[src/rtl/pipeline_ctrl_if.sv]
// Hazard/flow control bundle between the pipeline stages and pipeline_ctrl.
//   Inputs to the controller : icache/muldiv/dcache ready, EX redirect target,
//                              per-stage block flags and the EX branch flag.
//   Outputs of the controller: one control code per stage and cache, plus the
//                              redirect target for the PC stage.
//   master modport: the controller side.  slave modport: the pipeline side.
interface pipeline_ctrl_if #(
   parameter int unsigned CTRL_W = 2,
   parameter int unsigned ADDR_W = 32
);

   // Status from the pipeline and caches
   logic              icache_ready_i;
   logic              muldiv_ready_i;
   logic              dcache_ready_i;
   logic [ADDR_W-1:0] ex_pc_new_i;
   logic              if_id_block_flag_i;
   logic              ex_branch_flag_i;
   logic              ex_block_flag_i;
   logic              mem_block_flag_i;

   // Control codes back to the pipeline and caches
   logic [CTRL_W-1:0] ctrl_signal_pc_o;
   logic [CTRL_W-1:0] ctrl_signal_if_id_o;
   logic [CTRL_W-1:0] ctrl_signal_id_ex_o;
   logic [CTRL_W-1:0] ctrl_signal_muldiv_o;
   logic [CTRL_W-1:0] ctrl_signal_ex_mem_o;
   logic [CTRL_W-1:0] ctrl_signal_mem_wb_o;
   logic [ADDR_W-1:0] ctrl_to_pc_new_o;
   logic [CTRL_W-1:0] ctrl_signal_icache_o;
   logic [CTRL_W-1:0] ctrl_signal_dcache_o;

   modport master (
      input  icache_ready_i, muldiv_ready_i, dcache_ready_i, ex_pc_new_i,
             if_id_block_flag_i, ex_branch_flag_i, ex_block_flag_i,
             mem_block_flag_i,
      output ctrl_signal_pc_o, ctrl_signal_if_id_o, ctrl_signal_id_ex_o,
             ctrl_signal_muldiv_o, ctrl_signal_ex_mem_o, ctrl_signal_mem_wb_o,
             ctrl_to_pc_new_o, ctrl_signal_icache_o, ctrl_signal_dcache_o
   );

   modport slave (
      output icache_ready_i, muldiv_ready_i, dcache_ready_i, ex_pc_new_i,
             if_id_block_flag_i, ex_branch_flag_i, ex_block_flag_i,
             mem_block_flag_i,
      input  ctrl_signal_pc_o, ctrl_signal_if_id_o, ctrl_signal_id_ex_o,
             ctrl_signal_muldiv_o, ctrl_signal_ex_mem_o, ctrl_signal_mem_wb_o,
             ctrl_to_pc_new_o, ctrl_signal_icache_o, ctrl_signal_dcache_o
   );

endinterface

[src/rtl/pipeline_ctrl.sv]
// Central hazard/flow controller for the 5-stage RV32 pipeline.
// Each cycle arbitrates MEM, EX and fetch stalls against EX redirects and
// drives one control code per stage/cache (RUN/STALL/FLUSH/JUMP) plus the PC
// redirect target. A redirect that the icache could not take is remembered
// and replayed until the icache is ready.
// Ports:
//   clk  - clock
//   rst  - synchronous active-high reset
//   bus  - pipeline_ctrl_if.master: status inputs and control-code outputs
// Control-code outputs are combinational from the inputs and the pending
// redirect state.
module pipeline_ctrl #(
   parameter int unsigned       CTRL_W   = 2,
   parameter int unsigned       ADDR_W   = 32,
   parameter logic [ADDR_W-1:0] RESET_PC = 32'h0000_0000
) (
   input  logic                 clk,
   input  logic                 rst,
   pipeline_ctrl_if.master      bus
);

   // Control codes
   localparam logic [CTRL_W-1:0] RUN   = CTRL_W'(2'b00);
   localparam logic [CTRL_W-1:0] STALL = CTRL_W'(2'b01);
   localparam logic [CTRL_W-1:0] FLUSH = CTRL_W'(2'b10);
   localparam logic [CTRL_W-1:0] JUMP  = CTRL_W'(2'b11);

   // Redirect-tracking states
   localparam logic [0:0] S_IDLE = 1'b0;
   localparam logic [0:0] S_PEND = 1'b1;

   logic [0:0]        state_q, state_d;
   logic [ADDR_W-1:0] pend_pc_q, pend_pc_d;

   logic [CTRL_W-1:0] pc_c, if_id_c, id_ex_c, muldiv_c;
   logic [CTRL_W-1:0] ex_mem_c, mem_wb_c, icache_c, dcache_c;
   logic [ADDR_W-1:0] pc_new_c;

   logic mem_stall_c;
   logic fetch_stall_c;

   // MULDIV readiness is already folded into ex_block_flag_i by EX
   logic unused_muldiv_ready;
   assign unused_muldiv_ready = bus.muldiv_ready_i;

   assign mem_stall_c   = bus.mem_block_flag_i | ~bus.dcache_ready_i;
   assign fetch_stall_c = ~bus.icache_ready_i | bus.if_id_block_flag_i;

   // State register for the pending redirect
   always_ff @(posedge clk) begin
      if (rst) begin
         state_q   <= S_IDLE;
         pend_pc_q <= '0;
      end else begin
         state_q   <= state_d;
         pend_pc_q <= pend_pc_d;
      end
   end

   // Priority arbitration: reset, MEM stall, EX stall, branch, pending
   // redirect, fetch stall, run
   always_comb begin
      state_d   = state_q;
      pend_pc_d = pend_pc_q;
      pc_c      = RUN;
      if_id_c   = RUN;
      id_ex_c   = RUN;
      muldiv_c  = RUN;
      ex_mem_c  = RUN;
      mem_wb_c  = RUN;
      icache_c  = RUN;
      dcache_c  = RUN;
      pc_new_c  = RESET_PC;

      if (rst) begin
         state_d   = S_IDLE;
         pend_pc_d = '0;
         pc_c      = STALL;
         if_id_c   = FLUSH;
         id_ex_c   = FLUSH;
         muldiv_c  = FLUSH;
         ex_mem_c  = FLUSH;
         mem_wb_c  = FLUSH;
         icache_c  = FLUSH;
         dcache_c  = FLUSH;
      end else if (mem_stall_c) begin
         // Whole front freezes; the retiring slot gets a bubble. EX is frozen,
         // so a branch flag here re-presents next cycle.
         pc_c      = STALL;
         if_id_c   = STALL;
         id_ex_c   = STALL;
         muldiv_c  = STALL;
         ex_mem_c  = STALL;
         mem_wb_c  = FLUSH;
         icache_c  = STALL;
         dcache_c  = STALL;
      end else if (bus.ex_block_flag_i) begin
         // Front holds while MULDIV grinds; bubble into MEM
         pc_c      = STALL;
         if_id_c   = STALL;
         id_ex_c   = STALL;
         icache_c  = STALL;
         ex_mem_c  = FLUSH;
      end else if (bus.ex_branch_flag_i) begin
         // Fresh redirect always wins over (and replaces) a pending one
         pc_c      = JUMP;
         pc_new_c  = bus.ex_pc_new_i;
         if_id_c   = FLUSH;
         id_ex_c   = FLUSH;
         icache_c  = FLUSH;
         dcache_c  = FLUSH;
         pend_pc_d = bus.ex_pc_new_i;
         state_d   = bus.icache_ready_i ? S_IDLE : S_PEND;
      end else if (state_q == S_PEND) begin
         // Replay the remembered target until the icache takes it
         pc_c      = JUMP;
         pc_new_c  = pend_pc_q;
         if_id_c   = FLUSH;
         icache_c  = FLUSH;
         if (bus.icache_ready_i) begin
            state_d = S_IDLE;
         end
      end else if (fetch_stall_c) begin
         pc_c      = STALL;
         icache_c  = STALL;
         if_id_c   = FLUSH;
      end
   end

   assign bus.ctrl_signal_pc_o     = pc_c;
   assign bus.ctrl_signal_if_id_o  = if_id_c;
   assign bus.ctrl_signal_id_ex_o  = id_ex_c;
   assign bus.ctrl_signal_muldiv_o = muldiv_c;
   assign bus.ctrl_signal_ex_mem_o = ex_mem_c;
   assign bus.ctrl_signal_mem_wb_o = mem_wb_c;
   assign bus.ctrl_to_pc_new_o     = pc_new_c;
   assign bus.ctrl_signal_icache_o = icache_c;
   assign bus.ctrl_signal_dcache_o = dcache_c;

endmodule

[src/flat_wrapper.sv]
// flat-port wrapper written by rule: the top's interface ports become plain ports
module pipeline_ctrl_flat 
#(
   parameter int unsigned       CTRL_W   = 2,
   parameter int unsigned       ADDR_W   = 32,
   parameter logic [ADDR_W-1:0] RESET_PC = 32'h0000_0000
)
  (clk, rst, bus_icache_ready_i, bus_muldiv_ready_i, bus_dcache_ready_i, bus_ex_pc_new_i, bus_if_id_block_flag_i, bus_ex_branch_flag_i, bus_ex_block_flag_i, bus_mem_block_flag_i, bus_ctrl_signal_pc_o, bus_ctrl_signal_if_id_o, bus_ctrl_signal_id_ex_o, bus_ctrl_signal_muldiv_o, bus_ctrl_signal_ex_mem_o, bus_ctrl_signal_mem_wb_o, bus_ctrl_to_pc_new_o, bus_ctrl_signal_icache_o, bus_ctrl_signal_dcache_o);
  pipeline_ctrl_if #(.CTRL_W(CTRL_W), .ADDR_W(ADDR_W)) bus_i ();
  input  logic clk;
  input  logic rst;
  input wire logic [$bits(bus_i.icache_ready_i)-1:0] bus_icache_ready_i;
  input wire logic [$bits(bus_i.muldiv_ready_i)-1:0] bus_muldiv_ready_i;
  input wire logic [$bits(bus_i.dcache_ready_i)-1:0] bus_dcache_ready_i;
  input wire logic [$bits(bus_i.ex_pc_new_i)-1:0] bus_ex_pc_new_i;
  input wire logic [$bits(bus_i.if_id_block_flag_i)-1:0] bus_if_id_block_flag_i;
  input wire logic [$bits(bus_i.ex_branch_flag_i)-1:0] bus_ex_branch_flag_i;
  input wire logic [$bits(bus_i.ex_block_flag_i)-1:0] bus_ex_block_flag_i;
  input wire logic [$bits(bus_i.mem_block_flag_i)-1:0] bus_mem_block_flag_i;
  output wire logic [$bits(bus_i.ctrl_signal_pc_o)-1:0] bus_ctrl_signal_pc_o;
  output wire logic [$bits(bus_i.ctrl_signal_if_id_o)-1:0] bus_ctrl_signal_if_id_o;
  output wire logic [$bits(bus_i.ctrl_signal_id_ex_o)-1:0] bus_ctrl_signal_id_ex_o;
  output wire logic [$bits(bus_i.ctrl_signal_muldiv_o)-1:0] bus_ctrl_signal_muldiv_o;
  output wire logic [$bits(bus_i.ctrl_signal_ex_mem_o)-1:0] bus_ctrl_signal_ex_mem_o;
  output wire logic [$bits(bus_i.ctrl_signal_mem_wb_o)-1:0] bus_ctrl_signal_mem_wb_o;
  output wire logic [$bits(bus_i.ctrl_to_pc_new_o)-1:0] bus_ctrl_to_pc_new_o;
  output wire logic [$bits(bus_i.ctrl_signal_icache_o)-1:0] bus_ctrl_signal_icache_o;
  output wire logic [$bits(bus_i.ctrl_signal_dcache_o)-1:0] bus_ctrl_signal_dcache_o;
  assign bus_i.icache_ready_i = bus_icache_ready_i;
  assign bus_i.muldiv_ready_i = bus_muldiv_ready_i;
  assign bus_i.dcache_ready_i = bus_dcache_ready_i;
  assign bus_i.ex_pc_new_i = bus_ex_pc_new_i;
  assign bus_i.if_id_block_flag_i = bus_if_id_block_flag_i;
  assign bus_i.ex_branch_flag_i = bus_ex_branch_flag_i;
  assign bus_i.ex_block_flag_i = bus_ex_block_flag_i;
  assign bus_i.mem_block_flag_i = bus_mem_block_flag_i;
  assign bus_ctrl_signal_pc_o = bus_i.ctrl_signal_pc_o;
  assign bus_ctrl_signal_if_id_o = bus_i.ctrl_signal_if_id_o;
  assign bus_ctrl_signal_id_ex_o = bus_i.ctrl_signal_id_ex_o;
  assign bus_ctrl_signal_muldiv_o = bus_i.ctrl_signal_muldiv_o;
  assign bus_ctrl_signal_ex_mem_o = bus_i.ctrl_signal_ex_mem_o;
  assign bus_ctrl_signal_mem_wb_o = bus_i.ctrl_signal_mem_wb_o;
  assign bus_ctrl_to_pc_new_o = bus_i.ctrl_to_pc_new_o;
  assign bus_ctrl_signal_icache_o = bus_i.ctrl_signal_icache_o;
  assign bus_ctrl_signal_dcache_o = bus_i.ctrl_signal_dcache_o;
  pipeline_ctrl #(.CTRL_W(CTRL_W), .ADDR_W(ADDR_W), .RESET_PC(RESET_PC)) u_core (.clk(clk), .rst(rst), .bus(bus_i));
endmodule
[config.mk]
export PLATFORM = ihp-sg13g2
export DESIGN_NAME = pipeline_ctrl_flat
export DESIGN_NICKNAME = d
export VERILOG_FILES = /design/src/rtl/pipeline_ctrl_if.sv /design/src/rtl/pipeline_ctrl.sv /design/src/flat_wrapper.sv
export SDC_FILE = /design/constraint.sdc
export NUM_CORES = 1
export LEC_CHECK = 0
export BUFFER_PORTS_ARGS = -buffer_cell sg13g2_buf_2
export CAP_MARGIN = 0
export CORE_MARGIN = 35
export CORE_UTILIZATION = 50
export DETAILED_ROUTE_END_ITERATION = 16
export PLACE_DENSITY = 0.86
export SLEW_MARGIN = 25
export SYNTH_ARGS = -nofsm -noshare
export SYNTH_HDL_FRONTEND = slang
export SYNTH_SLANG_ARGS = --single-unit
[constraint.sdc]
create_clock -name clk -period 1.2 [get_ports clk]
set_input_delay 0.12 -clock clk [delete_from_list [all_inputs] [get_ports clk]]
set_output_delay 0.12 -clock clk [all_outputs]
set_load 0.005 [all_outputs]
==> metrics.yaml, run 1 <==
clock_latency_ns: 0.21
slew_headroom_pct: 93.2
cp_max_fo: 4
cts_tree: "done"
post_drt_wl_per_cell_um: 25.9
period_needed_ns: 1.15
grt_pass1_vias: 1931
tns_ns: 0
cts_sinks: 33
dr.pass1.iters: 4
final_cell_area_sq_um: 4700
slowest_delay_ns: 0.20
die_x_um: 153
core_area_sq_um: 6590
synth_xor_area_share_pct: 0
worstMarginPinSlew_ns: 0.171
final_common_cell: "buf_2"
routabilityCongestion: 0.543
whs_ns: 0.0604
slew_violations: 0
root_buffer: "buf_4"
initial_core_util_pct: 52.7
vias_per_cell: 5.12
fin_ws_ns: 0.0538
synthMuxAreaShare_pct: 0
path_depth: 6
cts_htree_levels: 3
hold_path_depth: 2
portBuffers: 86
post-place-ws_ns: 0.0535
min_path_type: "primary input to flop"
clock_path_buffers: 2
vdd_drop_max_v: 0.00570
p_sw_mw: 0.373
routed_wirelength_mm: 9.16
grt_use_metal3_pct: 8.70
criticalPathCategory: "flop to output pin"
yosys_warnings: 1
max_freq_ghz: 0.872
cts_made_buffers: 9
place.detailed.hpwl_mm: 7.70
p_int_mw: 1.90
start_kind: "flop"
crit_start: "u_core.state_q"
crit_path_top_delay_cell: "dfrbpq_2"
syn_inst: 214
cp_data_required_time_ns: 1.08
num_vias: 1811
r2r-start: "u_core.state_q"
grtUsageTotal_pct: 5.21
rsz0062_at_grt: "true"
final_cell_mix: "92 x buf_2, 65 x a21o_1, 38 x nor2_1"
syn_avg_cell_area_sq_um: 16.2
dieArea_sq_um: 23500
cpMostUsedCell: "buf_2"
hold_path.startpoint: "bus_icache_ready_i"
die_h_um: 153
antenna_found_initial: 0
well_tap_count: 0
io_pins: 89
power_frac_comb_pct: 8.6
grtUsagemetal2_pct: 12.5
status: "complete, no violations"
setup_viol_count_final: 0
pwr-share-clk_pct: 24.3
power.density_nw_per_um2: 483
synth-seq-cells: 33
yosysUniqueCellTypes: 22
arrival_ns: 1.03
stdcell_count: 354
yosysSeqAreaShare_pct: 46.6
p_leak_nw: 144
cpLargestDelayFamily: "buffers and inverters"
initialDrtViolationCount: 102
overflow: 0
drv_fanout: 0
synth_compound_area_share_pct: 24.7
placed_area_sq_um: 4430
grt_max_degree: 9
netlist_area_sq_um: 3470
top_usage_layer: "Metal2"
cp.buffers_inverters: 4
metal4_usage_pct: 0
dp_cells: 334
ant_nets: 0
clock_skew_ns: 0
p_sw_share_pct: 16.4
cts.clk_slew.worst_paths_ns: 0.04
hold_viol_final: 0
maxCapViolations: 0
diodes: 0
synth_comb_area_leader: "compound AO/OA/AOI/OAI gates"
area_growth_pct: 35.5
grt_pass1_wl_mm: 13.4
drive_gt1_share_pct: 30.8
nNetsFinal: 390
endpoint_kind: "output pin"
reg2reg_depth: 3
yosys.area_share.simple_pct: 20.6
placementRows: 21
cp_cell_sequence: "inv_4 > nor4_2 > buf_2 > buf_2 > a21o_1 > buf_2"
drc_errors: 0
p_seq_share_pct: 67.0
min_period_over_period_pct: 95.5
cells in the mapped netlist:
library cell / number / share of area, %
tielo: 1 / 0.21
nor3_1: 1 / 0.26
buf_2: 1 / 0.26
nor2b_1: 1 / 0.26
or3_1: 2 / 0.73
a21o_1: 65 / 24
nor4_2: 1 / 0.63
dfrbpq_1: 33 / 47
tiehi: 1 / 0.21
buf_1: 19 / 4.0
a21oi_1: 2 / 0.52
buf_8: 4 / 2.7
and2_1: 1 / 0.26
buf_4: 1 / 0.42
nor2_1: 38 / 7.9
or2_1: 3 / 0.78
nand2b_2: 1 / 0.42
nand2b_1: 2 / 0.52
nand2_1: 2 / 0.42
nand3_1: 32 / 8.4
inv_1: 2 / 0.31
a221oi_1: 1 / 0.42
flip-flops by register name (all words and copies together) (netlist names):
name / count
u_core.pend_pc_q: 32
u_core.state_q: 1
routing by layer:
layer	up-vias	share of wire (%)	routed length [um]
Metal5	-	0	0
Metal4	0	3.3	304
Metal3	38	45	4120
Metal2	777	52	4740
Metal1	996	-	-
kinds of logic (layout without fill, tap and decap cells):
family,count (synthesis),after routing
AND/OR/NAND/NOR,84,84
AO/OA/AOI/OAI,68,68
other,2,34
flip-flops,33,33
buffers and inverters,27,135
worst register-to-register path, stage by stage, from the launching register on:
cell      delay [ns]
dfrbpq_2        0.20
inv_4           0.03
buf_1           0.08
a221oi_1        0.13
path summary, 6_finish.rpt:
path                                                 end  slack, ns
worst max-delay path            bus_ctrl_to_pc_new_o[16]       0.05
worst min-delay path                      u_core.state_q       0.06
worst max register to register            u_core.state_q       0.62
worst min register to register       u_core.pend_pc_q[3]       0.31
layout make-up:
type	instances	area, sq um
clock buffers	9	131
clock inverters	7	38.1
fillers	337	1890
inverters	2	16.3
multi-input cells	152	1570
flip-flops and latches	33	1620
tie cells	34	247
repair buffers	117	1080
power groups by stage:
stage / combinational, mW / clock (mW) / sequential, mW
2_1_floorplan: 0.103 / 0 / 1.54
3_3_place_gp: 0.191 / 0 / 1.54
3_5_place_dp: 0.194 / 0 / 1.54
4_1_cts: 0.195 / 0.570 / 1.52
5_1_grt: 0.220 / 0.606 / 1.52
6_report: 0.196 / 0.553 / 1.52
per-stage QoR:
| stage | power, mW | util, % |
|---|---|---|
| 3_3_place_gp | 1.73 | 67.3 |
| 6_report | 2.27 | 71.4 |
| 5_1_grt | 2.35 | 71.4 |
| 3_5_place_dp | 1.73 | 67.3 |
| 2_1_floorplan | 1.64 | - |
| 4_1_cts | 2.29 | 70.4 |
what timing repair did:
item                                    in CTS  in global routing
hold buffers                                 0                  0
endpoints found under the setup margin      21                 30
setup buffers                                3                  1
gates resized for setup                      4                  9
pin swaps                                    1                  8
Note: power is estimated with default switching activity, not from simulation.
==> run 2, diff against run 1 <==
==> constraint.sdc (replaced) <==
create_clock -name clk -period 1.2 [get_ports clk]
set_input_delay 0.06 -clock clk [delete_from_list [all_inputs] [get_ports clk]]
set_output_delay 0.06 -clock clk [all_outputs]
set_load 0.005 [all_outputs]
==> run 2 against run 1 <==
Compared with the run above:
- sequential power about the same
- cell area decreased by 0.93%
- global-route usage increased by 0.16 points
- critical endpoint is now bus_ctrl_to_pc_new_o[19]
- fmax increased by 3.0%
- core utilization decreased by 0.66 points
- combinational power about the same
- wire length increased by 2.0%
- register-to-register slack improved by 0.06 ns
- largest power group unchanged
- critical path type unchanged
==> metrics.yaml, run 2 (synthesis gave the netlist of run 1 again) <==
start_kind: "flop"
rsz0062_at_grt: "true"
cp_max_fo: 5
p_seq_share_pct: 66.5
routabilityCongestion: 0.545
well_tap_count: 0
initial_core_util_pct: 52.7
dr.pass1.iters: 4
slowest_delay_ns: 0.19
grtUsageTotal_pct: 5.38
endpoint_kind: "output pin"
worstMarginPinSlew_ns: 0.177
cp.buffers_inverters: 4
crit_path_top_delay_cell: "dfrbpq_1"
metal4_length_um: 219
p_leak_nw: 145
post_drt_wl_per_cell_um: 26.4
cp_cell_sequence: "inv_1 > nor4_2 > buf_2 > buf_2 > a21o_1 > buf_2"
grt_pass1_wl_mm: 13.6
clock_latency_ns: 0.22
metal2_length_mm: 5.04
slew_headroom_pct: 92.9
vdd_drop_max_v: 0.00502
cts_sinks: 33
num_vias: 1820
p_sw_mw: 0.389
cts.clk_slew.worst_paths_ns: 0.04
setup_viol_count_final: 0
drv_fanout: 0
area_growth_pct: 34.3
ant_nets: 0
cts_tree: "done"
drc_errors: 0
status: "complete, no violations"
hold_viol_final: 0
root_buffer: "buf_4"
vias_per_cell: 5.14
final_cell_mix: "91 x buf_2, 65 x a21o_1, 38 x nor2_1"
clock_path_buffers: 2
tns_ns: 0
cpMostUsedCell: "buf_2"
period_needed_ns: 1.11
min_path_type: "primary input to flop"
arrival_ns: 1.05
placementRows: 21
grt_pass1_vias: 1904
min_period_over_period_pct: 92.8
nFillCells: 339
max_freq_ghz: 0.898
nNetsFinal: 390
p_int_mw: 1.90
die_x_um: 153
routed_wirelength_mm: 9.34
stdcell_count: 354
dp_cells: 334
p_sw_share_pct: 17.0
drive_gt1_share_pct: 29.7
cpLargestDelayFamily: "buffers and inverters"
die_h_um: 153
portBuffers: 86
max_flop_register: "u_core.pend_pc_q"
final_util_pct: 70.7
power.density_nw_per_um2: 491
grt_max_degree: 9
power_frac_comb_pct: 8.7
place.detailed.hpwl_mm: 7.90
clock_skew_ns: 0
overflow: 0
largest_register_ffs: 32
cts_htree_levels: 3
criticalPathCategory: "flop to output pin"
diodes: 0
top_regs: "u_core.pend_pc_q (32), u_core.state_q (1)"
pwr-share-clk_pct: 24.8
cp_data_required_time_ns: 1.14
dieArea_sq_um: 23500
initialDrtViolationCount: 122
maxCapViolations: 0
core_area_sq_um: 6590
cts_made_buffers: 9
slew_violations: 0
final_common_cell: "buf_2"
antenna_found_initial: 0
dr_wl_metal3_mm: 4.08
io_pins: 89
-- run 2: changes by cell type in the layout (fill, tap and decap cells not counted) --
cell           delta
buf_8             -4
dfrbpq_2          -1
buf_1             +1
inv_4             -1
dfrbpq_1          +1
inv_1             +1
dlygate4sd3_1     +1
buf_2             -1
buf_4             +3
-- run 2: stage by stage --
stage	hold WS (ns)	area [sq um]	power, mW	setup WS [ns]
after floorplan	0.140	3700	1.64	0.350
after global placement	0.216	4430	1.73	0.136
after detailed placement	0.221	4430	1.73	0.136
after CTS	0.0529	4650	2.30	0.0198
after global routing	0.0504	4660	2.37	-0.00117
final	0.0660	4660	2.29	0.0868
-- run 2: power groups by stage --
stage / registers, mW / clock network (mW) / logic [mW]
final: 1.52 / 0.567 / 0.198
after global routing: 1.52 / 0.625 / 0.221
after CTS: 1.52 / 0.582 / 0.198
after detailed placement: 1.54 / 0 / 0.195
after global placement: 1.54 / 0 / 0.191
after floorplan: 1.54 / 0 / 0.103
-- run 2: tightest hold or removal path, delay by kind of cell --
kind / cells / cell delay, ns
AO/OA/AOI/OAI: 1 / 0.07
AND/OR/NAND/NOR: 2 / 0.07
buffers and inverters: 1 / 0.06
-- run 2: timing repair --
item | CTS | global route
endpoints found under the setup margin | 21 | 32
gates resized for setup | 4 | 2
hold endpoints to repair | 1 | 0
setup buffers | 3 | 0
hold buffers | 1 | 0
pin swaps | 0 | 1
-- run 2: final timing paths --
check	from	to	slack, ns	cells past startpoint
max reg2reg	u_core.state_q	u_core.state_q	0.68	2
max	u_core.state_q	bus_ctrl_to_pc_new_o[19]	0.09	6
min	bus_ex_pc_new_i[12]	u_core.pend_pc_q[12]	0.07	4
min reg2reg	u_core.pend_pc_q[15]	u_core.pend_pc_q[15]	0.31	1
-- run 2: cell type report --
type	count	area, sq um	share of cell area (%)
Sequential cell	33	1620	34.7
Clock inverter	7	38.1	0.817
Inverter	2	10.9	0.234
Timing Repair Buffer	117	1050	22.4
Multi-Input combinational cell	152	1570	33.7
Clock buffer	9	131	2.80
Tie cell	34	247	5.29
-- run 2: layer usage --
layer | vias to the layer above | part of all wire, % | track usage, %
Metal1 | 1000 | - | -
Metal2 | 785 | 54 | 13.3
Metal3 | 35 | 44 | 8.64
Metal4 | 0 | 2.3 | 0
Metal5 | - | 0 | 0
==> run 3, diff against run 2 <==
CORE_ASPECT_RATIO = 0.6   (was not set)
CORE_UTILIZATION = 53   (was 50)
PLACE_DENSITY = 0.91   (was 0.86)
clock period = 1.42 ns   (was 1.2 ns; I/O delays follow)
==> run 3 against run 2 <==
Compared with the run above:
- sequential share of layout area grew 0.40 points
- critical path type unchanged
- highest routed layer unchanged
- largest cell class unchanged
- hold slack gained 0.017 ns
- power shrank 15%
- clock skew is the same
- die area shrank 1.5%
- wire length grew 6.5%
- count of clock-buffer cells in the layout is the same
==> metrics.yaml, run 3 (synthesis gave the netlist of run 1 again) <==
status: "complete, no violations"
min_period_over_period_pct: 89.3
initialDrtViolationCount: 141
tns_ns: 0
top_layer: "Metal4"
dieArea_sq_um: 23200
placed_area_sq_um: 4420
post_drt_wl_per_cell_um: 28.4
cp_max_fo: 8
nNetsFinal: 386
clock_skew_ns: 0
routed_wirelength_mm: 9.95
placementRows: 15
slew_violations: 0
clock_path_buffers: 2
max_freq_ghz: 0.789
largest_register_ffs: 32
dr.pass1.iters: 4
vdd_drop_max_v: 0.00693
maxCapViolations: 0
final_cell_area_sq_um: 4610
crit_start: "u_core.state_q"
post-cts-setup-buffers: 0
die_h_um: 133
portBuffers: 86
clock_latency_ns: 0.22
well_tap_count: 0
die_x_um: 174
p_total_mw: 1.94
drc_errors: 0
cp_data_required_time_ns: 1.35
metal4_length_um: 132
final_cell_mix: "90 x buf_2, 65 x a21o_1, 38 x nor2_1"
cp.buffers_inverters: 3
dp_cells: 333
root_buffer: "buf_4"
top_regs: "u_core.pend_pc_q (32), u_core.state_q (1)"
p_leak_nw: 110
cts.clk_slew.worst_paths_ns: 0.04
cp_cell_sequence: "inv_1 > nor4_2 > buf_2 > a21o_1 > buf_2"
start_kind: "flop"
dr_wl_metal3_mm: 4.72
ant_nets: 0
antenna_found_initial: 0
drive_gt1_share_pct: 28.9
max_flop_register: "u_core.pend_pc_q"
r2r-start: "u_core.state_q"
overflow: 0
routabilityCongestion: 0.569
path_depth: 5
worstMarginPinSlew_ns: 0.291
initial_core_util_pct: 58.8
cts_made_buffers: 9
stdcell_count: 350
reg2reg_depth: 2
grt_pass1_wl_mm: 14.5
grtUsageTotal_pct: 5.75
period_needed_ns: 1.27
whs_ns: 0.0832
rsz0062_at_grt: "false"
final_common_cell: "buf_2"
grt_max_degree: 9
slowest_delay_ns: 0.29
diodes: 0
endpoint_kind: "output pin"
io_pins: 89
vias_per_cell: 5.36
reg2reg_to: "u_core.state_q"
place.detailed.hpwl_mm: 8.37
core_area_sq_um: 5910
cpMostUsedCell: "buf_2"
crit_path_end: "bus_ctrl_to_pc_new_o[10]"
crit_path_top_delay_cell: "nor4_2"
slew_headroom_pct: 88.4
criticalPathCategory: "flop to output pin"
cts_tree: "done"
grt_pass1_vias: 2010
drv_fanout: 0
arrival_ns: 1.20
worst-r2r-setup-slack_ns: 0.91
cts_sinks: 33
cpLargestDelayFamily: "buffers and inverters"
metal2_length_mm: 5.09
hold_viol_final: 0
min_path_type: "primary input to flop"
cts_htree_levels: 3
power.density_nw_per_um2: 420
area_growth_pct: 32.8
setup_viol_count_final: 0
num_vias: 1877
[run 3: worst min-delay path by stage]
stage | start | endpoint | slack, ns | cells after the start
floorplan | bus_icache_ready_i | u_core.state_q | 0.15 | 1
global placement | bus_icache_ready_i | u_core.state_q | 0.23 | 2
detailed placement | bus_icache_ready_i | u_core.state_q | 0.23 | 2
CTS | bus_ex_pc_new_i[17] | u_core.pend_pc_q[17] | 0.07 | 4
global route | bus_ex_pc_new_i[5] | u_core.pend_pc_q[5] | 0.07 | 4
finish | bus_ex_pc_new_i[12] | u_core.pend_pc_q[12] | 0.08 | 4
[run 3: worst min-delay path, cell delays in order]
cell     delay, ns
buf_2         0.06
nand3_1       0.03
nor2_1        0.04
a21o_1        0.08
[run 3: what timing repair did]
item                                    CTS  global route
resized for setup                         0             1
hold endpoints to repair                  1             0
endpoints found under the setup margin    0             7
hold buffers                              1             0
[run 3: metal layers]
metal / vias up / global-route usage (%)
Metal3: 33 / 9.95
Metal5: - / 0
Metal4: 0 / 0
Metal1: 990 / -
Metal2: 854 / 13.4
[run 3: area by class of cell]
class	instances	area [sq um]
sequential	33	1620
clock inverter	7	38.1
tie	34	247
multi-input combinational	152	1570
timing repair buffer	113	992
fill	264	1300
clock buffer	9	131
inverter	2	10.9
[run 3: through the flow]
| stage | utilization (%) | worst slack (ns) |
|---|---|---|
| after floorplan | - | 0.559 |
| after CTS | 78.0 | 0.0837 |
| final | 78.0 | 0.152 |
| after detailed placement | 74.9 | 0.306 |
| after global placement | 74.9 | 0.327 |
| after global routing | 78.0 | 0.0247 |
[run 3: power breakdown]
part	total (mW)	internal [mW]	switching, mW
clock	0.481	0.247	0.234
combinational	0.170	0.0767	0.0931
sequential	1.29	1.28	0.00599
